### src/rtl/comparator_pool1.sv
// comparator_pool1 -- pipelined binary16 "A < B" comparator for 2-to-1 max pooling.
//
// Operands arrive on two AXI-Stream slave channels (A and B) and are consumed
// only as a pair. The one-bit result (plus an optional unordered flag) travels
// through a LATENCY-deep register pipeline to the RESULT master channel.
//
// Handshake rule used on every channel: a beat transfers on a rising aclk edge
// where tvalid and tready are both high. A master holds tdata/tvalid stable
// until the beat transfers. Here S_AXIS_A_tready and S_AXIS_B_tready equal the
// pipeline advance signal, so a lone valid operand simply waits for its partner.
//
// Optional build macro: COMP_UNORDERED_FLAG_EN
//   defined     -> M_AXIS_RESULT_tdata[1] = 1 when either operand is NaN
//   not defined -> M_AXIS_RESULT_tdata[1] = 0
// Bit 0 (A < B) is identical in both builds.

module comparator_pool1 #(
  parameter int LATENCY = 5  // cycles from input handshake to RESULT tvalid, 1..8
) (
  input  logic        aclk,
  input  logic        aresetn,
  input  logic [15:0] S_AXIS_A_tdata,
  input  logic        S_AXIS_A_tvalid,
  output logic        S_AXIS_A_tready,
  input  logic [15:0] S_AXIS_B_tdata,
  input  logic        S_AXIS_B_tvalid,
  output logic        S_AXIS_B_tready,
  output logic [7:0]  M_AXIS_RESULT_tdata,
  output logic        M_AXIS_RESULT_tvalid,
  input  logic        M_AXIS_RESULT_tready
);

  // Per-stage payload: bit 0 = A < B, bit 1 = unordered flag.
  localparam int RW = 2;

  logic [LATENCY-1:0] stage_vld;
  logic [RW-1:0]      stage_res [LATENCY];

  logic adv;
  logic fire;

  logic a_sign, b_sign;
  logic [14:0] a_mag, b_mag;
  logic a_nan, b_nan;
  logic both_zero;
  logic cmp_lt;
  logic cmp_unord;

  // The pipeline moves whenever the output slot is empty or being drained.
  // Readiness is forced low while reset is held so nothing is taken then.
  assign adv  = ~M_AXIS_RESULT_tvalid | M_AXIS_RESULT_tready;
  assign fire = S_AXIS_A_tvalid & S_AXIS_B_tvalid & adv;

  assign S_AXIS_A_tready = adv & aresetn;
  assign S_AXIS_B_tready = adv & aresetn;

  // Field split and NaN detection for both operands.
  always_comb begin
    a_sign    = S_AXIS_A_tdata[15];
    b_sign    = S_AXIS_B_tdata[15];
    a_mag     = S_AXIS_A_tdata[14:0];
    b_mag     = S_AXIS_B_tdata[14:0];
    a_nan     = (S_AXIS_A_tdata[14:10] == 5'h1F) && (S_AXIS_A_tdata[9:0] != 10'd0);
    b_nan     = (S_AXIS_B_tdata[14:10] == 5'h1F) && (S_AXIS_B_tdata[9:0] != 10'd0);
    both_zero = (a_mag == 15'd0) && (b_mag == 15'd0);
  end

  // Sign-magnitude ordering: NaN is unordered, +0 == -0, negatives reverse
  // the magnitude order, and a sign mismatch is decided by A's sign alone.
  always_comb begin
    cmp_lt = 1'b0;
    if (a_nan || b_nan) begin
      cmp_lt = 1'b0;
    end else if (both_zero) begin
      cmp_lt = 1'b0;
    end else if (a_sign != b_sign) begin
      cmp_lt = a_sign;
    end else if (!a_sign) begin
      cmp_lt = (a_mag < b_mag);
    end else begin
      cmp_lt = (a_mag > b_mag);
    end
  end

  // Unordered flag only exists in the flagged build; otherwise tied low.
`ifdef COMP_UNORDERED_FLAG_EN
  assign cmp_unord = a_nan | b_nan;
`else
  assign cmp_unord = 1'b0;
`endif

  // Shift register pipeline: stage 0 captures the pair, later stages follow.
  // Every stage holds still when the output is stalled, so no beat is lost.
  always_ff @(posedge aclk or negedge aresetn) begin
    if (!aresetn) begin
      stage_vld <= '0;
      for (int i = 0; i < LATENCY; i++) begin
        stage_res[i] <= '0;
      end
    end else if (adv) begin
      stage_vld[0] <= fire;
      stage_res[0] <= fire ? {cmp_unord, cmp_lt} : '0;
      for (int i = 1; i < LATENCY; i++) begin
        stage_vld[i] <= stage_vld[i-1];
        stage_res[i] <= stage_res[i-1];
      end
    end
  end

  assign M_AXIS_RESULT_tvalid = stage_vld[LATENCY-1];
  assign M_AXIS_RESULT_tdata  = {6'd0, stage_res[LATENCY-1]};

endmodule

### config.mk
export PLATFORM = asap7
export DESIGN_NAME = comparator_pool1
export DESIGN_NICKNAME = d
export VERILOG_FILES = /design/src/rtl/comparator_pool1.sv
export SDC_FILE = /design/constraint.sdc
export NUM_CORES = 1
export LEC_CHECK = 0
export ABC_AREA = 1
export BUFFER_PORTS_ARGS = -buffer_cell BUFx2_ASAP7_75t_R
export CORE_UTILIZATION = 35
export CORNER = BC
export DETAILED_ROUTE_END_ITERATION = 7
export GPL_ROUTABILITY_DRIVEN = 0
export PLACE_DENSITY_LB_ADDON = 0.08
export SETUP_SLACK_MARGIN = 2.0
export SLEW_MARGIN = 40
export SYNTH_ARGS = -nofsm -noshare
export SYNTH_HDL_FRONTEND = slang
export SYNTH_SLANG_ARGS = --single-unit
### constraint.sdc
# times in ps, capacitances in fF
create_clock -name aclk -period 160 [get_ports aclk]
set_input_delay 32 -clock aclk [delete_from_list [all_inputs] [get_ports aclk]]
set_output_delay 32 -clock aclk [all_outputs]
set_load 1 [all_outputs]
==> metrics.csv <==
stage,metric,value,unit
outcome,status,"complete, but fails checks",
outcome,failing checks,setup timing,
drt,DR WL/cell,1.364,µm
timing,final setup fails,2,
power,Pwr Total,493.5,µW
synthesis,Synth area leaders,"DFFASRHQNx1 19%, NOR2x1 13%, OAI21x1 11%",
clocking,Post-CTS Hold Buffers,0,
clocking,CTS Buffer Depth,2,
synthesis,post-synth cell types,31,
timing,slew at the pin closest to its max-slew limit,27.38,ps
floorplanning,die footprint,90.95,µm²
timing,RSZ-0062 raised after global routing,true,
critical_path,CP required,128,ps
timing,Max Clock Skew,1.879,ps
cells_and_area,Area Growth Syn to Fin,31.09,%
place,IO buf count,40,
grt,largest net degree at the start of global routing,11,
critical_path,CP Class,flop to output pin,
drt,M4 routed wirelength,41,µm
grt,GRT Total Usage,5.738,%
synthesis,Synth async-reset ratio,100.0,%
hold_path,HP Class,input pin to async pin,
drt,M2 Routed Length,160,µm
cells_and_area,Final nets,275,
cells_and_area,Non-Filler Instances,291,
power,pwr dens,18930,nW/µm²
timing,final max-slew violation count,0,
floorplanning,Die W,9.537,µm
synthesis,syn_area_per_cell,0.1136,µm²
timing,Final Cycle Share,100.2,%
clocking,clock root buffer,BUFx2,
critical_path,crit path capture type,output pin,
clocking,total clock sinks,10,
timing,setup ws final,-0.3586,ps
job,Max Cap Viol,0,
synthesis,top-count cell post-synth,NOR2x1,
drt,Iter 0 DRT Violations,33,
critical_path,worst path buffer plus inverter count,2,
critical_path,"slowest stage delay, CP",46,ps
floorplanning,# IOs,48,
clocking,"Clk Latency, worst-skew pair",30,ps
floorplanning,Die H,9.537,µm
synthesis,Yosys Warn Count,1,
power,leakage,0.01408,µW
clocking,cts bufs inserted,3,
critical_path,worst-path fanout max,2,
drt,"antenna viol nets, final",0,
critical_path,"Arr. time, crit path",128,ps
grt,vias in the first global route,1619,
synthesis,Mapped Cells,175,
timing,Final min period,160.4,ps
place,placed insts,284,
clocking,CTS tree,done,
synthesis,register bit count reported by yosys,10,
cells_and_area,"Core Util, Final",47.64,%
synthesis,Synth top area share,19.06,%
critical_path,R2R setup slack,4,ps
critical_path,CP top delay family,flip-flops,
cells_and_area,fin area,26.07,µm²
drt,router iterations before antenna repair,2,
synthesis,register area share after synthesis,19.06,%
drt,detailed-route via count,1513,
drt,Routed Wire Length,397,µm
drt,DR WL M3,176,µm
clocking,H-tree depth,1,
floorplanning,core box area,54.72,µm²
synthesis,Commonest cells post-synth,"29 x NOR2x1, 28 x INVx1, 18 x OAI21x1",
cells_and_area,number of inserted diodes,0,
timing,fmax,6236,MHz
critical_path,worst path cell trace,NOR2x1 -> INVx2 -> AND2x4 -> BUFx3,
critical_path,CP max stage cell,DFFASRHQNx1,
clocking,Worst-path clk slew,15,ps
cells_and_area,share of layout cells above drive strength 1,37.13,%
critical_path,crit path launch type,flop,
timing,Final Hold Vio Count,0,
floorplanning,row cnt,27,
synthesis,"Top FF cell, synth",DFFASRHQNx1,
place,Area after DPL,25.18,µm²
grt,total grt overflow,0,
timing,setup_tns,-0.7133,ps
drt,Via density,5.199,
place,DP HPWL,358.9,µm
power,Peak VDD IR,0.003788,V
drt,drt drc,0,
grt,first-pass GRT wire length,668,µm
synthesis,post-synth top area cell,DFFASRHQNx1,
floorplanning,Initial Utilization,36.34,%
timing,Relative slew margins,91.45,%
synthesis,"Cell Area, Synth",19.89,µm²
==> worst paths after layout <==
kind                                          start                                  to  depth (start not counted)
max in group asynchronous                   aresetn  M_AXIS_RESULT_tdata[0]$_DFFE_PN0P_                          2
hold reg to reg            stage_res[6]$_DFFE_PN0P_            stage_res[6]$_DFFE_PN0P_                          1
min in group aclk                S_AXIS_A_tdata[15]            stage_res[8]$_DFFE_PN0P_                          3
setup / recovery           stage_vld[4]$_DFFE_PN0P_                     S_AXIS_A_tready                          4
hold / removal                              aresetn            stage_res[2]$_DFFE_PN0P_                          2
setup reg to reg           stage_vld[4]$_DFFE_PN0P_            stage_res[8]$_DFFE_PN0P_                          8
==> layer usage <==
metal  up-vias  track usage [%]  part of all wire, %
M1         640                -                    -
M2         786            12.10                   40
M3          69            11.22                   44
M4          18            3.032                   10
M5           0            1.631                  4.8
M6           0                0                    0
M7           -                0                    0
==> what timing repair did <==
action / 4_1_cts / 5_1_grt
hold endpoints to repair: 0 / 0
pin swaps: 2 / 2
setup buffers: 2 / 1
gates resized for setup: 1 / 5
endpoints found under the setup margin: 2 / 3
==> metrics by stage <==
step / worst slack, ps / hold WS [ps]
3_3_place_gp: 1.018 / 37.98
6_report: -0.3586 / 9.181
3_5_place_dp: -0.6215 / 38.25
5_1_grt: -6.495 / 9.053
2_1_floorplan: 5.773 / 15.10
4_1_cts: 2.175 / 9.199
==> cells in the final DEF (no fill, tap or decap), types with 2 or more instances in the layout <==
master	count
AND2x2	4
AND3x1	2
AO21x1	8
AOI21x1	9
BUFx2	41
BUFx3	15
DFFASRHQNx1	10
INVx1	26
INVx2	4
NAND2x1	14
NAND3x1	4
NAND3x2	2
NOR2x1	29
NOR2x2	5
OAI21x1	18
OR4x1	2
TIEHIx1	10
TIELOx1	7
XNOR2x2	3
XOR2x1	5
XOR2x2	5
==> where the power goes <==
part / switching [µW] / internal [µW] / total (µW) / leakage [µW]
registers: 21.3 / 118 / 140 / 0.00108
logic: 143 / 123 / 266 / 0.0127
clock network: 34.4 / 53.0 / 87.4 / 0.000283
total: 199 / 295 / 493 / 0.0141
==> area by class of cell <==
type | instances | area (µm²)
clock buffer | 4 | 0.3937
fill | 328 | 28.65
inverter | 31 | 1.473
multi-input combinational | 122 | 14.01
sequential | 10 | 3.791
tap | 54 | 1.575
tie | 17 | 0.7436
timing repair buffer | 53 | 4.082
==> state kept, by name (all words and copies together) (netlist names) <==
signal,cells
M_AXIS_RESULT_tdata,1
stage_res,4
stage_vld,5
==> cell families after synthesis <==
logic type | count (synthesis) | synth area share, %
buffers and inverters | 41 | 10.92
AO/OA/AOI/OAI | 38 | 21.33
XOR/XNOR | 13 | 10.85
other | 2 | 0.4399
AND/OR/NAND/NOR | 71 | 37.39
flip-flops | 10 | 19.06
Power figures use the tool's default switching activity.
